[src/rtl/cu_multicycle.sv]
// cu_multicycle: Moore control sequencer for the 32-bit Mini SRC datapath.
// Steps fetch (T0..T2), decode (T2D) and up to five execute states (T3..T7)
// for the 28-opcode instruction set, with memory-ready waits, a held
// multi-cycle mul/div step, conditional branch and HALT/Stop handling.
// Optional feature macro: CU_ILLEGAL_TRAP_EN -- when defined, opcodes
// 11100..11111 halt the machine and raise `illegal` until Reset.
module cu_multicycle #(
  parameter int MULDIV_CYCLES = 1,
  parameter int ALU_OPW       = 5
) (
  input  logic               clk,
  input  logic               Reset,
  input  logic [31:0]        ir,
  input  logic               CONFFOut,
  input  logic               mem_ready,
  input  logic               Stop,
  output logic [7:0]         bus_sel,
  output logic [9:0]         enable,
  output logic               Gra,
  output logic               Grb,
  output logic               Grc,
  output logic               Rin,
  output logic               Rout,
  output logic               BAout,
  output logic               r15_force,
  output logic               MD_Read,
  output logic               ReadRAM,
  output logic               WriteRAM,
  output logic               IncPC,
  output logic [ALU_OPW-1:0] alu_op,
  output logic               Run,
  output logic               illegal
);

  // bus_sel bit positions
  localparam int BS_PCOUT = 0, BS_MDROUT = 1, BS_ZHIGH = 2, BS_ZLOW = 3;
  localparam int BS_HIOUT = 4, BS_LOOUT = 5, BS_INPORT = 6, BS_COUT = 7;
  // enable bit positions
  localparam int EN_PCIN = 0, EN_IRIN = 1, EN_MARIN = 2, EN_MDRIN = 3, EN_YIN = 4;
  localparam int EN_ZIN = 5, EN_HIIN = 6, EN_LOIN = 7, EN_OUTPIN = 8, EN_CONIN = 9;

  localparam logic [3:0]         MD_LAST = 4'(MULDIV_CYCLES - 1);
  localparam logic [ALU_OPW-1:0] OP_ADD  = ALU_OPW'(5'b00011);

  typedef enum logic [3:0] {
    S_RESET, S_T0, S_T1, S_T1W, S_T2, S_T2D,
    S_T3, S_T4, S_T5, S_T6, S_T7, S_HALT
  } state_t;

  // Instruction classes sharing one execute-state sequence
  typedef enum logic [3:0] {
    K_ALU, K_IMM, K_MULDIV, K_UNARY, K_LD, K_LDI, K_ST, K_BR,
    K_JR, K_JAL, K_IN, K_OUT, K_MFHI, K_MFLO, K_NOP, K_HALT
  } kind_t;

  function automatic kind_t decode(input logic [4:0] op);
    case (op)
      5'd0:  decode = K_LD;
      5'd1:  decode = K_LDI;
      5'd2:  decode = K_ST;
      5'd3, 5'd4, 5'd5, 5'd6, 5'd7, 5'd8, 5'd9, 5'd10, 5'd11:
             decode = K_ALU;
      5'd12, 5'd13, 5'd14: decode = K_IMM;
      5'd15, 5'd16:        decode = K_MULDIV;
      5'd17, 5'd18:        decode = K_UNARY;
      5'd19: decode = K_BR;
      5'd20: decode = K_JR;
      5'd21: decode = K_JAL;
      5'd22: decode = K_IN;
      5'd23: decode = K_OUT;
      5'd24: decode = K_MFHI;
      5'd25: decode = K_MFLO;
      5'd27: decode = K_HALT;
      default: decode = K_NOP;  // nop and the undefined opcodes
    endcase
  endfunction

  state_t      state_q, state_d, to_t0;
  logic [4:0]  op_q;
  logic [3:0]  md_cnt_q;
  kind_t       kind, ir_kind;
  logic        md_done, trap_hit;
  logic        ir_unused;

  assign kind      = decode(op_q);
  assign ir_kind   = decode(ir[31:27]);
  assign md_done   = (md_cnt_q == MD_LAST);
  assign ir_unused = ^ir[26:0];

`ifdef CU_ILLEGAL_TRAP_EN
  logic illegal_q;
  assign trap_hit = (ir[31:27] >= 5'd28);
  assign illegal  = illegal_q;

  // Sticky undefined-opcode flag, cleared only by Reset
  always_ff @(posedge clk or negedge Reset) begin
    if (!Reset)                             illegal_q <= 1'b0;
    else if (state_q == S_T2D && trap_hit)  illegal_q <= 1'b1;
  end
`else
  assign trap_hit = 1'b0;
  assign illegal  = 1'b0;
`endif

  // State register, latched opcode and mul/div hold counter
  always_ff @(posedge clk or negedge Reset) begin
    if (!Reset) begin
      state_q  <= S_RESET;
      op_q     <= 5'd0;
      md_cnt_q <= 4'd0;
    end else begin
      state_q  <= state_d;
      if (state_q == S_T2D) op_q <= ir[31:27];
      md_cnt_q <= (state_q == S_T4 && state_d == S_T4) ? md_cnt_q + 4'd1 : 4'd0;
    end
  end

  // Next-state logic; every return to T0 is an instruction boundary where Stop wins
  always_comb begin
    state_d = state_q;
    to_t0   = Stop ? S_HALT : S_T0;
    case (state_q)
      S_RESET: state_d = to_t0;
      S_T0:    state_d = S_T1;
      S_T1:    state_d = mem_ready ? S_T2 : S_T1W;
      S_T1W:   state_d = mem_ready ? S_T2 : S_T1W;
      S_T2:    state_d = S_T2D;
      S_T2D: begin
        if (ir_kind == K_HALT || trap_hit) state_d = S_HALT;
        else if (ir_kind == K_NOP)         state_d = to_t0;
        else                               state_d = S_T3;
      end
      S_T3: begin
        case (kind)
          K_JR, K_IN, K_OUT, K_MFHI, K_MFLO: state_d = to_t0;
          default:                           state_d = S_T4;
        endcase
      end
      S_T4: begin
        case (kind)
          K_UNARY, K_JAL: state_d = to_t0;
          K_MULDIV:       state_d = md_done ? S_T5 : S_T4;
          default:        state_d = S_T5;
        endcase
      end
      S_T5: begin
        case (kind)
          K_ALU, K_IMM, K_LDI: state_d = to_t0;
          default:             state_d = S_T6;
        endcase
      end
      S_T6: begin
        case (kind)
          K_LD:    state_d = mem_ready ? S_T7 : S_T6;
          K_ST:    state_d = S_T7;
          default: state_d = to_t0;
        endcase
      end
      S_T7: begin
        if (kind == K_ST) state_d = mem_ready ? to_t0 : S_T7;
        else              state_d = to_t0;
      end
      S_HALT:  state_d = S_HALT;
      default: state_d = S_RESET;
    endcase
  end

  // Control outputs decoded from the present state and latched instruction class
  always_comb begin
    bus_sel   = '0;
    enable    = '0;
    Gra       = 1'b0;
    Grb       = 1'b0;
    Grc       = 1'b0;
    Rin       = 1'b0;
    Rout      = 1'b0;
    BAout     = 1'b0;
    r15_force = 1'b0;
    MD_Read   = 1'b0;
    ReadRAM   = 1'b0;
    WriteRAM  = 1'b0;
    IncPC     = 1'b0;
    alu_op    = '0;
    Run       = 1'b1;
    case (state_q)
      S_T0: begin
        bus_sel[BS_PCOUT] = 1'b1;
        enable[EN_MARIN]  = 1'b1;
        enable[EN_ZIN]    = 1'b1;
        IncPC             = 1'b1;
      end
      S_T1, S_T1W: begin
        bus_sel[BS_ZLOW]  = 1'b1;
        enable[EN_PCIN]   = (state_q == S_T1);
        enable[EN_MDRIN]  = 1'b1;
        ReadRAM           = 1'b1;
        MD_Read           = 1'b1;
      end
      S_T2: begin
        bus_sel[BS_MDROUT] = 1'b1;
        enable[EN_IRIN]    = 1'b1;
      end
      S_T3: begin
        case (kind)
          K_ALU, K_IMM: begin Grb = 1'b1; Rout = 1'b1; enable[EN_YIN] = 1'b1; end
          K_MULDIV:     begin Gra = 1'b1; Rout = 1'b1; enable[EN_YIN] = 1'b1; end
          K_UNARY: begin
            Grb = 1'b1; Rout = 1'b1; enable[EN_ZIN] = 1'b1;
            alu_op = ALU_OPW'(op_q);
          end
          K_LD, K_LDI, K_ST: begin Grb = 1'b1; BAout = 1'b1; enable[EN_YIN] = 1'b1; end
          K_BR:   begin Gra = 1'b1; Rout = 1'b1; enable[EN_CONIN] = 1'b1; end
          K_JR:   begin Gra = 1'b1; Rout = 1'b1; enable[EN_PCIN] = 1'b1; end
          K_JAL:  begin bus_sel[BS_PCOUT] = 1'b1; Rin = 1'b1; r15_force = 1'b1; end
          K_IN:   begin bus_sel[BS_INPORT] = 1'b1; Gra = 1'b1; Rin = 1'b1; end
          K_OUT:  begin Gra = 1'b1; Rout = 1'b1; enable[EN_OUTPIN] = 1'b1; end
          K_MFHI: begin bus_sel[BS_HIOUT] = 1'b1; Gra = 1'b1; Rin = 1'b1; end
          K_MFLO: begin bus_sel[BS_LOOUT] = 1'b1; Gra = 1'b1; Rin = 1'b1; end
          default: ;
        endcase
      end
      S_T4: begin
        case (kind)
          K_ALU: begin
            Grc = 1'b1; Rout = 1'b1; enable[EN_ZIN] = 1'b1; alu_op = ALU_OPW'(op_q);
          end
          K_IMM: begin
            bus_sel[BS_COUT] = 1'b1; enable[EN_ZIN] = 1'b1; alu_op = ALU_OPW'(op_q);
          end
          K_MULDIV: begin
            Grb = 1'b1; Rout = 1'b1; enable[EN_ZIN] = 1'b1; alu_op = ALU_OPW'(op_q);
          end
          K_UNARY: begin bus_sel[BS_ZLOW] = 1'b1; Gra = 1'b1; Rin = 1'b1; end
          K_LD, K_LDI, K_ST: begin
            bus_sel[BS_COUT] = 1'b1; enable[EN_ZIN] = 1'b1; alu_op = OP_ADD;
          end
          K_BR:  begin bus_sel[BS_PCOUT] = 1'b1; enable[EN_YIN] = 1'b1; end
          K_JAL: begin Gra = 1'b1; Rout = 1'b1; enable[EN_PCIN] = 1'b1; end
          default: ;
        endcase
      end
      S_T5: begin
        case (kind)
          K_ALU, K_IMM, K_LDI: begin bus_sel[BS_ZLOW] = 1'b1; Gra = 1'b1; Rin = 1'b1; end
          K_MULDIV:   begin bus_sel[BS_ZLOW] = 1'b1; enable[EN_LOIN] = 1'b1; end
          K_LD, K_ST: begin bus_sel[BS_ZLOW] = 1'b1; enable[EN_MARIN] = 1'b1; end
          K_BR: begin
            bus_sel[BS_COUT] = 1'b1; enable[EN_ZIN] = 1'b1; alu_op = OP_ADD;
          end
          default: ;
        endcase
      end
      S_T6: begin
        case (kind)
          K_MULDIV: begin bus_sel[BS_ZHIGH] = 1'b1; enable[EN_HIIN] = 1'b1; end
          K_LD:     begin ReadRAM = 1'b1; MD_Read = 1'b1; enable[EN_MDRIN] = 1'b1; end
          K_ST:     begin Gra = 1'b1; Rout = 1'b1; enable[EN_MDRIN] = 1'b1; end
          K_BR:     begin bus_sel[BS_ZLOW] = 1'b1; enable[EN_PCIN] = CONFFOut; end
          default: ;
        endcase
      end
      S_T7: begin
        case (kind)
          K_LD:    begin bus_sel[BS_MDROUT] = 1'b1; Gra = 1'b1; Rin = 1'b1; end
          K_ST:    WriteRAM = 1'b1;
          default: ;
        endcase
      end
      S_HALT:  Run = 1'b0;
      default: ;
    endcase
  end

endmodule

[config.mk]
export PLATFORM = ihp-sg13g2
export DESIGN_NAME = cu_multicycle
export DESIGN_NICKNAME = d
export VERILOG_FILES = /design/src/rtl/cu_multicycle.sv
export SDC_FILE = /design/constraint.sdc
export NUM_CORES = 1
export LEC_CHECK = 0
export BUFFER_PORTS_ARGS = -buffer_cell sg13g2_buf_2
export CAP_MARGIN = 10
export CELL_PAD_IN_SITES_DETAIL_PLACEMENT = 1
export CELL_PAD_IN_SITES_GLOBAL_PLACEMENT = 2
export CORE_MARGIN = 20
export CORE_UTILIZATION = 29
export CTS_CLUSTER_DIAMETER = 80
export CTS_CLUSTER_SIZE = 6
export DETAILED_ROUTE_END_ITERATION = 7
export PLACE_DENSITY = 0.85
export SYNTH_ARGS = -nofsm -noshare
export SYNTH_HDL_FRONTEND = slang
export SYNTH_SLANG_ARGS = --single-unit
[constraint.sdc]
create_clock -name clk -period 1.5 [get_ports clk]
set_input_delay 0.075 -clock clk [delete_from_list [all_inputs] [get_ports clk]]
set_output_delay 0.075 -clock clk [all_outputs]
set_load 0.1 [all_outputs]
; ---- Word level (Yosys, flattened, before mapping)
; Memories as Yosys holds them, arrays and structs flattened.
; Cells that the tools add are included.
[totals]
memories = 2
regBits = 13
wordCells = 118
inputBits = 37
output_inout_bits = 36
rom_bits = 256
[classes]
n_addsub = 1
eq_ne = 27
n_mux = 67
n_reduce_logical = 18
[memory_table]
columns = memory, words, word_bits, read_ports, rd_clocked_by_memory_dff, write_ports, line
row1 = (name not given), 32, 4, 1, 0, 0, 57  ; case (op)
row2 = (name not given), 32, 4, 1, 0, 0, 57
[op_table]
columns = cell, count
row1 = 4-bit equality test (second input constant), 12
row2 = 4-bit one-hot mux with 11 select lines, 1
row3 = 4-bit by 3-bit equality test with 1-bit output (second input constant), 9
row4 = 4-bit two-way mux, 9
row5 = 1-bit two-way mux, 33
row6 = 4-bit by 2-bit equality test with 1-bit output (second input constant), 4
row7 = 1-bit one-hot mux with 4 select lines, 4
row8 = 4-bit one-hot mux with 2 select lines, 2
row9 = 5-bit one-hot mux with 3 select lines, 1
row10 = 1-bit one-hot mux with 2 select lines, 7
row11 = 7-bit OR reduction, 2
row12 = 4-bit zero test, 3
row13 = 3-bit OR reduction, 4
row14 = 6-bit OR reduction, 2
row15 = 5-bit one-hot mux with 2 select lines, 1
row16 = 4-bit by 1-bit equality test with 1-bit output (second input constant), 2
row17 = 4-bit OR reduction, 2
row18 = 2-bit two-way mux, 3
row19 = 3-bit two-way mux, 2
row20 = 1-bit one-hot mux with 3 select lines, 2
row21 = 2-bit OR reduction, 3
row22 = 5-bit two-way mux, 1
row23 = 1-bit one-hot mux with 5 select lines, 1
row24 = 5-bit OR reduction, 1
row25 = 2 further kinds, 2

; ---- Depth between registers and ports, before layout
; Gate-level depths: netlist (run 1).
; An unclocked memory read counts as a cell.
[depth]
ltp_word = 8
mapped_depth = 8
depth_no_buf = 6

; ---- Worst setup path before layout (run 1)
; No wires, ideal clock.
[synth_path]
path_kind = register -> output
startpoint = register op_q[1]
endpoint = output port enable[6]
arrival_time_ns = 2.061
n_path_buf = 2
t_required_ns = 1.425
path_slack_ns = -0.636
stages_incl_launch_ff = 6
cell_sequence = dfrbpq_1 > buf_16 > and3_1 > a22oi_1 > nor3_1 > buf_1
[synth_via]
elab_chain_cells = 4
[synth_rtl]
columns = element, line
row1 = "start, declared", 79  ; logic [4:0] op_q;
row2 = "start signal, assigned", 113  ; if (state_q == S_T2D) op_q <= ir[31:27];
row3 = memory 32 x 4 bit, -
row4 = 4-bit by 2-bit equality test with 1-bit output, -
row5 = 1-bit two-way mux (2 in a row), -
row6 = "end, declared", 18  ; output logic [9:0] enable,
; No other way between the ends.

; ---- Worst setup path after layout (run 1)
[layout_path]
startpoint = register op_q[4]
endpoint = output port Rin
[layout_via]
elab_chain_cells = 5
word_cells_on_any_way = 17
classes_between = 8 x eq/ne / 5 x mux / 3 x reduce/logical / 1 x memory
[layout_rtl]
columns = element, line
row1 = memory 32 x 4 bit (*), -
row2 = 4-bit equality test (tied with other cells), 204  ; case (kind)
row3 = 4-bit OR reduction (no line) / 3-bit OR reduction (equally long branches), -
row4 = 1-bit two-way mux (on tied branches), "204, 243"
row5 = 1-bit one-hot mux with 4 select lines (*), 185  ; case (state_q)
row6 = "end, declared", 22  ; output logic Rin,
; Every way passes the cells marked *; elsewhere a longest branch is shown, timed or not.

==> out/qor.txt, run 1 <==
dpl cells -> 311
main combinational cell family by area after synthesis -> simple AND/OR/NAND/NOR gates
R2R Path End -> state_q[3]
Congestion Overflow GR -> 0
Worst Path Required -> 1.42 ns
fill count -> 757
Synth cell types -> 37
Yosys warning count -> 1
PortBufs -> 44
Synth Instances -> 254
maximum vdd ir drop -> 0.00380 V
Starting Density -> 0.304
die area -> 20300 sq um
Antenna diodes -> 0
Final Hold Fails -> 0
CP max stage cell -> dfrbpq_1
crit-path cells -> nor2b_2 > nand2b_1 > nor3_1 > a21oi_1 > nand2_1 > buf_16
critical path's largest stage delay -> 0.27 ns
Synth Cell Area -> 3060 sq um
syn_area_per_cell -> 12.0 sq um
Max Freq -> 706 MHz
First DRT Iteration DRCs -> 99
# IOs -> 73
pin count of the biggest net entering global routing -> 9
Critical Path Sink Type -> output port
Tap Count -> 0
leakage power -> 0.371 uW
Pre-antenna DRT Iters -> 4
Tmin final -> 1.42 ns
clock-pin slew on the worst setup and hold paths -> 0.05 ns
status -> complete, no violations
number of global-route vias before repair -> 2175
first-pass GRT wire length -> 13900 um
GP Congestion -> 0.498
startpoint types -> register
Clock Tree Buf Depth -> 2
hold crit path type -> primary input to register
crit path max fanout -> 7
share of cells above drive strength 1 -> 0.289
Hold EP -> op_q[4]
clk_skew -> 0.00482 ns
Via density -> 6.26
Compound-Gate Fraction of Synth Area -> 0.191
Reg-to-Reg Start -> state_q[3]
Setup CP Type -> register to output port
period utilization -> 0.944
routed via count -> 2036
max-fanout violation count -> 0
Worst-Margin Slew -> 0.256 ns
residual DRC count -> 0
post-synthesis sequential area ratio -> 0.208
NumNets Final -> 363
Non-Filler Instances -> 325
core area -> 10000 sq um
total of max-cap violations -> 0
Die H -> 143 um
num rows -> 26
multiplexer share of the synthesized area -> 0.0238
Syn Nets -> 291
Seq cells post-synth -> 13
Final ANT Viol Nets -> 0
CTS H-tree depth -> 1
post-route cell area -> 4140 sq um
Clock Latency Late Sink -> 0.17 ns
Worst Hold Path Cells -> 3
CTS Buf Count -> 3
die width -> 143 um
Total GRT Usage -> 0.0594
PwrDens -> 153 nW/um^2
relative slew slack -> 0.898
Core Util, Final -> 0.412
Clock Tree Root -> buf_4
worst reg2reg path depth -> 8
hold_sp -> ir[31]
initial antenna violation count -> 0
Simple-Gate Fraction of Synth Area -> 0.442
drt total wl -> 9110 um
DP Area -> 3950 sq um
hpwl dp -> 7520 um
Critical Path AT -> 1.34 ns
CTS tree -> done
count of final max-slew check failures -> 0
R2R setup slack -> 0.18 ns
Min Hold Slack -> 0.0719 ns
clk sinks -> 13
wire per inst -> 28.0 um
setup tns final -> 0 ns
area growth from synthesis to final layout -> 35.6%
Final setup viols -> 0
xor/xnor share of the synthesized area -> 0.0285
==> cells in the final DEF (no fill, tap or decap), types with 5 or more instances in the layout <==
| cell type | count |
|---|---|
| a21oi_1 | 14 |
| buf_16 | 12 |
| o21ai_1 | 27 |
| nand2b_1 | 10 |
| and2_1 | 12 |
| buf_2 | 36 |
| buf_4 | 8 |
| inv_1 | 6 |
| nor3_2 | 6 |
| nor2_1 | 23 |
| a21o_1 | 5 |
| nand4_1 | 7 |
| nor2b_1 | 10 |
| nand2_1 | 18 |
| nor3_1 | 6 |
| a22oi_1 | 7 |
| nand3_1 | 14 |
| buf_1 | 32 |
| nor2_2 | 9 |
| dfrbpq_2 | 6 |
| dfrbpq_1 | 7 |
| or2_1 | 7 |
==> state kept, by name, indices dropped and copies added, names as in the netlist <==
name,count
op_q,5
md_cnt_q,4
state_q,4
==> cell families after synthesis <==
kind of cell | count (synthesis)
AND/OR/NAND/NOR | 146
AO/OA/AOI/OAI | 58
buffers and inverters | 26
flip-flops | 13
XOR/XNOR | 6
multiplexers | 4
other | 1
==> critical path: cells and delay by family (launching register included) <==
family | cells | cell delay, ns
flops | 1 | 0.27
simple gates | 4 | 0.70
compound gates | 1 | 0.09
buf+inv | 1 | 0.12
==> cells in the mapped netlist, drive strengths merged <==
cell type,instances,share of area
a221oi,3,0.014
nor2,32,0.083
inv,5,0.0089
nor2b,13,0.041
a21o,6,0.025
a21oi,15,0.046
nand4,7,0.025
or2,7,0.021
a22oi,7,0.025
mux2,4,0.024
nand2,22,0.055
and4,3,0.014
nand2b,11,0.033
tielo,1,0.0024
nand3b,4,0.017
buf,21,0.096
nor4,2,0.0071
xor2,2,0.0095
o21ai,27,0.080
and2,13,0.039
nand3,14,0.042
and3,2,0.0083
or4,1,0.0048
nor3,12,0.040
or3,3,0.013
xnor2,4,0.019
dfrbpq,13,0.21
==> area by class of cell <==
class / count / area [sq um] / share of cell area
clock buffer: 3 / 43.5 / 0.0105
timing repair buffer: 88 / 1250 / 0.301
tie: 1 / 7.26 / 0.00175
inverter: 5 / 27.2 / 0.00657
multi-input combinational: 214 / 2160 / 0.523
clock inverter: 1 / 5.44 / 0.00131
sequential: 13 / 648 / 0.156
==> how the worst max path moves through the flow <==
stage	startpoint	end	slack (ns)	depth (start not counted)
after floorplan	op_q[1]	ReadRAM	-0.38	7
after global placement	op_q[0]	Gra	0.13	9
after detailed placement	op_q[3]	state_q[1]	0.13	7
after CTS	op_q[2]	Gra	0.0002	9
after global routing	op_q[4]	Rout	-0.02	7
final	op_q[4]	Rin	0.08	6
==> per-stage QoR <==
stage	setup WS (ns)	total power (uW)
2_1_floorplan	-0.381	472
3_3_place_gp	0.129	490
3_5_place_dp	0.132	491
4_1_cts	0.000154	634
5_1_grt	-0.0171	650
6_report	0.0837	632
==> power by group <==
part / switching, uW / internal (uW) / total [uW]
Clock: 70.3 / 75.7 / 146
Combinational: 22.5 / 10.8 / 33.3
Sequential: 0 / 452 / 452
Total: 92.8 / 539 / 632
==> layer usage <==
layer | vias up | wire (um) | global-route usage
Metal1 | 1032 | - | -
Metal4 | 0 | 144 | 0
Metal3 | 25 | 4150 | 0.0945
Metal5 | - | 0 | 0
Metal2 | 979 | 4820 | 0.149
==> timing repair <==
item                                    4_1_cts  5_1_grt
pin swaps                                     4        5
hold buffers                                  0        0
setup buffers                                 7        3
resized for setup                             3       18
endpoints found under the setup margin       11       17
(Power assumes the default switching activity.)
==> run 2, diff against run 1 <==
--- a/config.mk
+++ b/config.mk
@@ -9,12 +9,13 @@
 export CAP_MARGIN = 10
 export CELL_PAD_IN_SITES_DETAIL_PLACEMENT = 1
 export CELL_PAD_IN_SITES_GLOBAL_PLACEMENT = 2
-export CORE_MARGIN = 20
+export CORE_MARGIN = 25
 export CORE_UTILIZATION = 29
 export CTS_CLUSTER_DIAMETER = 80
 export CTS_CLUSTER_SIZE = 6
 export DETAILED_ROUTE_END_ITERATION = 7
 export PLACE_DENSITY = 0.85
+export REMOVE_ABC_BUFFERS = 1
 export SYNTH_ARGS = -nofsm -noshare
 export SYNTH_HDL_FRONTEND = slang
 export SYNTH_SLANG_ARGS = --single-unit
==> run 2 against run 1 <==
Against the previous run: count of clock-buffer cells in the layout stayed put; power increased by 0.54%; setup slack lost 0.054 ns; cell area increased by 7.7%; largest cell class unchanged; die area rose by 15%; global-route usage shrank 0.73 points; sequential cell count stayed put; critical endpoint is now alu_op[1]; via count is 2.9% higher; register-to-register slack got worse by 0.02 ns.
==> out/qor.txt, run 2 (synthesized netlist as in run 1, its figures left out) <==
Reg-to-Reg Start -> state_q[3]
DR WL Metal4 -> 122 um (-15%)
most common cell after layout, fill and taps aside -> buf_1
Final ANT Viol Nets -> 0 (unchanged)
Metal2 Wirelength -> 5520 um (+15%)
Biggest register -> op_q
fill count -> 732 (-3.3%)
dpl cells -> 313 (+0.64%)
share of cells above drive strength 1 -> 0.279 (-0.00995)
top flop regs -> op_q (5), md_cnt_q (4), state_q (4)
die area -> 23300 sq um (+15%)
Critical Path AT -> 1.40 ns (+0.06 ns)
R2R Path End -> state_q[3]
clock share of power -> 0.233 (about the same)
Clock Latency Late Sink -> 0.17 ns (about the same)
crit path max fanout -> 8 (+1)
Final setup viols -> 0 (unchanged)
max-fanout violation count -> 0 (unchanged)
Pre-antenna DRT Iters -> 4 (unchanged)
number of global-route vias before repair -> 2088 (-4.0%)
core area -> 10000 sq um (-0.47%)
Combinational Power Share -> 0.055 (+0.002)
hpwl dp -> 7800 um (+3.8%)
CTS H-tree depth -> 1 (unchanged)
Final Hold Fails -> 0 (unchanged)
status -> complete, no violations
Worst-Margin Slew -> 0.393 ns (+0.138 ns)
Antenna diodes -> 0 (unchanged)
clk_skew -> 0.00132 ns (-0.00350 ns)
Max Used Layer -> Metal4
DR WL Metal3 -> 4130 um (-0.51%)
Congestion Overflow GR -> 0 (unchanged)
count of final max-slew check failures -> 0 (unchanged)
die width -> 153 um (+7.0%)
most frequent cells in the layout -> 41 x buf_1, 29 x buf_2, 27 x o21ai_1, 22 x nor2_1, 20 x buf_16
pin count of the biggest net entering global routing -> 9 (unchanged)
routed via count -> 2095 (+2.9%)
Starting Density -> 0.306 (+0.00143)
residual DRC count -> 0 (unchanged)
Critical Path Sink Type -> output port
num rows -> 26 (unchanged)
hold crit path type -> primary input to register
initial antenna violation count -> 0 (unchanged)
first-pass GRT wire length -> 14100 um (+1.4%)
Via density -> 6.29 (+0.43%)
PortBufs -> 44 (unchanged)
Non-Filler Instances -> 333 (+2.5%)
Die H -> 153 um (+7.0%)
# IOs -> 73 (unchanged)
wire per inst -> 29.4 um (+4.7%)
Tap Count -> 0 (unchanged)
maximum vdd ir drop -> 0.00192 V (-49%)
Clock Tree Root -> buf_4
area growth from synthesis to final layout -> 46.0%
Setup CP Type -> register to output port
max FFs per register -> 5 (unchanged)
clock-pin slew on the worst setup and hold paths -> 0.05 ns (about the same)
Hold EP -> op_q[4]
clk sinks -> 13 (unchanged)
Clock Tree Buf Depth -> 2 (unchanged)
NumNets Final -> 371 (+2.2%)
CTS tree -> done
CTS Buf Count -> 3 (unchanged)
PwrDens -> 142 nW/um^2 (-6.6%)
worst reg2reg path depth -> 8 (unchanged)
drt total wl -> 9780 um (+7.3%)
GP Congestion -> 0.481 (-3.5%)
hold_sp -> ir[31]
# hold bufs at CTS -> 0 (unchanged)
period utilization -> 0.980 (+0.0358)
Max Freq -> 680 MHz (-3.7%)
Core Util, Final -> 0.446 (+0.0337)
Seq pwr share -> 0.712 (-0.004)
Worst Path Required -> 1.42 ns (about the same)
relative slew slack -> 0.843 (-0.0549)
switching portion of total power -> 0.151 (+0.00405)
startpoint types -> register
R2R setup slack -> 0.16 ns (-0.02 ns)
First DRT Iteration DRCs -> 110 (+11%)
total of max-cap violations -> 0 (unchanged)
Worst Hold Path Cells -> 3 (unchanged)
leakage power -> 0.358 uW (-3.7%)
sw power -> 95.9 uW (+3.3%)
Total GRT Usage -> 0.0521 (-0.00728)
Tmin final -> 1.47 ns (+0.0537 ns)
cell internal pwr -> 539 uW (about the same)
## run 2: cell types whose count changed in the layout (fill, tap and decap cells not counted), moves of 2 or more
cell and delta:
buf_4 -3, buf_16 +8, and2_1 -2, buf_1 +9, nor3_1 +3, buf_2 -7
and2_2 +2, nor3_2 -3
## run 2: timing repair
item,4_1_cts,5_1_grt
setup buffers,3,13
setup endpoints to repair,13,21
resized for setup,8,20
pin swaps,6,13
## run 2: how the worst max path moves through the flow
stage                       to  depth (start not counted)  slack [ns]  startpoint
floorplan           bus_sel[2]                          3       -1.13     op_q[4]
global placement    bus_sel[2]                          6        0.15     op_q[1]
detailed placement   alu_op[1]                          8        0.13     op_q[0]
CTS                        Gra                          9      -0.005     op_q[2]
global route         alu_op[1]                          8       -0.04     op_q[0]
finish               alu_op[1]                          8        0.03     op_q[0]
## run 2: power by group through the flow
stage / sequential, uW / clock (uW) / combinational, uW
2_1_floorplan: 458 / 0 / 13.4
6_report: 452 / 148 / 35.0
5_1_grt: 451 / 169 / 38.2
4_1_cts: 451 / 154 / 34.8
3_3_place_gp: 457 / 0 / 33.1
3_5_place_dp: 457 / 0 / 34.6
## run 2: through the flow
step                setup WS (ns)  setup TNS (ns)  hold slack, ns  total power, uW  area (sq um)
detailed placement          0.134               0           0.270              492          4220
CTS                      -0.00500        -0.00500          0.0815              640          4310
finish                     0.0300               0          0.0888              635          4460
global placement            0.153               0           0.261              490          4220
global route              -0.0420          -0.213          0.0870              658          4460
floorplan                   -1.13           -8.76           0.171              471          2760
## run 2: metal layers
layer / vias up / track usage
Metal5: - / 0
Metal3: 32 / 0.0819
Metal1: 1052 / -
Metal2: 1011 / 0.132
Metal4: 0 / 0
## run 2: critical path: stages (launching register included)
cell,delay [ns]
dfrbpq_2,0.20
buf_8,0.08
and2_2,0.12
o21ai_1,0.14
nand2_1,0.08
xnor2_1,0.11
nor3_2,0.16
a21o_1,0.20
buf_16,0.11
## run 2: cell type report
cell class / count / area (sq um) / area share
repair buffers: 96 / 1590 / 0.357
tie cells: 1 / 7.26 / 0.00163
inverters: 5 / 29.0 / 0.00651
clock inverters: 1 / 5.44 / 0.00122
clock buffers: 3 / 43.5 / 0.00976
multi-input cells: 214 / 2130 / 0.478
flip-flops and latches: 13 / 650 / 0.146
==> run 3, diff against run 2 <==
--- a/config.mk
+++ b/config.mk
@@ -7,14 +7,12 @@
 export LEC_CHECK = 0
 export BUFFER_PORTS_ARGS = -buffer_cell sg13g2_buf_2
 export CAP_MARGIN = 10
-export CELL_PAD_IN_SITES_DETAIL_PLACEMENT = 1
-export CELL_PAD_IN_SITES_GLOBAL_PLACEMENT = 2
 export CORE_MARGIN = 25
-export CORE_UTILIZATION = 29
+export CORE_UTILIZATION = 52
 export CTS_CLUSTER_DIAMETER = 80
 export CTS_CLUSTER_SIZE = 6
 export DETAILED_ROUTE_END_ITERATION = 7
-export PLACE_DENSITY = 0.85
+export PLACE_DENSITY = 0.86
 export REMOVE_ABC_BUFFERS = 1
 export SYNTH_ARGS = -nofsm -noshare
 export SYNTH_HDL_FRONTEND = slang
==> run 3 against run 2 <==
Against the previous run: the run now ends with setup timing unresolved; wire length is 5.0% higher; register-to-register slack worse by 0.04 ns; setup slack worse by 0.064 ns; hold slack better by 0.0028 ns; die area is 31% lower; sequential cell count stayed put; critical path depth stayed put; cell area is 1.1% higher; power is 0.69% higher; core utilization is 38 points higher; first-iteration DRC count grew to 2.9 times the previous value; clock skew is 0.0057 ns higher; largest cell class unchanged; largest power group unchanged; highest routed layer is now Metal5.
==> out/qor.txt, run 3 (synthesized netlist as in run 1, its figures left out) <==
Final setup viols -> 3 (+3)
residual DRC count -> 0 (unchanged)
routed via count -> 2462 (+18%)
post-route cell area -> 4510 sq um (+1.1%)
die area -> 16000 sq um (-31%)
maximum vdd ir drop -> 0.00167 V (-13%)
Total GRT Usage -> 0.0719 (+0.0198)
hold crit path type -> primary input to register
Final Hold Fails -> 0 (unchanged)
Setup crit start -> op_q[0]
wire per inst -> 30.2 um (+2.9%)
relative slew slack -> 0.899 (+0.0558)
hpwl dp -> 6990 um (-10%)
CTS tree -> done
count of final max-slew check failures -> 0 (unchanged)
sw power -> 101 uW (+5.0%)
first-pass GRT wire length -> 13300 um (-5.4%)
Congestion Overflow GR -> 0 (unchanged)
Biggest register -> op_q
clock share of power -> 0.238 (+0.005)
pin count of the biggest net entering global routing -> 9 (unchanged)
PwrDens -> 142 nW/um^2 (-0.36%)
First DRT Iteration DRCs -> 319 (+190%)
Metal2 GRT Util -> 0.193 (+0.0608)
PortBufs -> 44 (unchanged)
Die H -> 127 um (-17%)
Min Hold Slack -> 0.0916 ns (+0.00278 ns)
drt total wl -> 10300 um (+5.0%)
Antenna diodes -> 0 (unchanged)
Pre-antenna DRT Iters -> 5 (+1)
top flop regs -> op_q (5), md_cnt_q (4), state_q (4)
Starting Density -> 0.561 (+0.255)
Max Freq -> 652 MHz (-4.2%)
most common cell after layout, fill and taps aside -> buf_1
clock-pin slew on the worst setup and hold paths -> 0.05 ns (about the same)
period utilization -> 1.02 (+0.0425)
core area -> 5450 sq um (-46%)
Tap Count -> 0 (unchanged)
# IOs -> 73 (unchanged)
CP max stage cell -> dfrbpq_2
Critical Path Sink Type -> output port
CTS H-tree depth -> 1 (unchanged)
Clock Latency Late Sink -> 0.18 ns (about the same)
Setup CP Type -> register to output port
clk sinks -> 13 (unchanged)
cell internal pwr -> 539 uW (about the same)
hold_sp -> ir[31]
die width -> 127 um (-17%)
DP Area -> 4140 sq um (-1.8%)
post-route setup slack -> -0.0338 ns (-0.0638 ns)
Combinational Power Share -> 0.055 (about the same)
Clock Tree Buf Depth -> 2 (unchanged)
NumNets Final -> 378 (+1.9%)
layer carrying the most global-route usage -> Metal2
status -> finished with violations
num rows -> 19 (-27%)
Clock Tree Root -> buf_4
GR Metal4 Demand/Resource -> 0.00321 (+0.00321)
clk_skew -> 0.00700 ns (+0.00568 ns)
Via density -> 7.24 (+15%)
startpoint types -> register
Worst-Margin Slew -> 0.254 ns (-0.140 ns)
routing usage on Metal3 -> 0.103 (+0.0208)
switching portion of total power -> 0.157 (+0.00645)
share of cells above drive strength 1 -> 0.291 (+0.0119)
max FFs per register -> 5 (unchanged)
Reg-to-Reg Start -> op_q[0]
# hold bufs at CTS -> 0 (unchanged)
Worst Path Required -> 1.42 ns (about the same)
Final ANT Viol Nets -> 0 (unchanged)
critical path's largest stage delay -> 0.22 ns (+0.02 ns)
Tmin final -> 1.53 ns (+0.0638 ns)
crit path max fanout -> 6 (-2)
max-fanout violation count -> 0 (unchanged)
most frequent cells in the layout -> 45 x buf_1, 31 x buf_2, 27 x o21ai_1, 22 x nor2_1
area growth from synthesis to final layout -> 47.5%
worst slack at placement -> 0.113 ns (-0.0208 ns)
CTS Buf Count -> 3 (unchanged)
GP Congestion -> 0.489 (+1.7%)
total of max-cap violations -> 0 (unchanged)
Seq pwr share -> 0.707 (-0.005)
violated checks -> setup timing
leakage power -> 0.121 uW (-66%)
initial antenna violation count -> 0 (unchanged)
number of global-route vias before repair -> 2065 (-1.1%)
Critical Path AT -> 1.46 ns (+0.06 ns)
crit-path cells -> buf_8 > and2_2 > o21ai_1 > nand2_1 > xnor2_1 > nor3_2 > a21o_1 > buf_16
run 3: cell types whose count changed in the layout (fill, tap and decap cells not counted), sizes merged:
cell  before  now
buf       99  106
run 3: worst paths after layout:
path	end	slack (ns)	depth (start not counted)
worst max-delay path	alu_op[0]	-0.03	8
worst min-delay path	op_q[4]	0.09	3
worst max register to register	state_q[3]	0.12	8
worst min register to register	md_cnt_q[0]	0.31	1
max in group asynchronous	op_q[0]	1.08	2
min in group asynchronous	op_q[3]	0.12	1
run 3: cell type report:
class	instances	area (sq um)
fill	174	940
timing repair buffer	103	1610
multi-input combinational	214	2160
clock buffer	3	43.5
clock inverter	1	5.44
inverter	5	27.2
sequential	13	650
tie	1	7.26
run 3: power by group through the flow:
stage | Combinational [uW] | Clock [uW] | Sequential [uW]
after floorplan | 13.4 | 0 | 458
after global placement | 31.6 | 0 | 457
after detailed placement | 33.1 | 0 | 457
after CTS | 33.3 | 151 | 452
after global routing | 37.2 | 168 | 451
final | 35.3 | 152 | 452
run 3: metal layers:
| layer | wire length, um | vias to the layer above |
|---|---|---|
| Metal1 | - | 1063 |
| Metal2 | 4800 | 1146 |
| Metal3 | 4100 | 246 |
| Metal4 | 1350 | 7 |
| Metal5 | 14 | - |
run 3: through the flow:
stage	total power [uW]	std cells	TNS [ns]	utilization
after detailed placement	490	312	0	0.761
after global routing	657	340	-0.586	0.827
after global placement	489	312	0	0.761
after CTS	636	318	0	0.780
final	640	340	-0.0617	0.827
after floorplan	471	233	-8.76	-
run 3: critical path: cells and delay by family (launching register included):
family | cells | cell delay, ns
XOR/XNOR | 1 | 0.14
flip-flops | 1 | 0.22
AO/OA/AOI/OAI | 2 | 0.32
buffers and inverters | 2 | 0.20
AND/OR/NAND/NOR | 3 | 0.39
run 3: what timing repair did:
item	CTS	global route
cloned	0	0
pin swaps	5	11
gates resized for setup	12	23
setup buffers	2	22
setup endpoints to repair	16	24
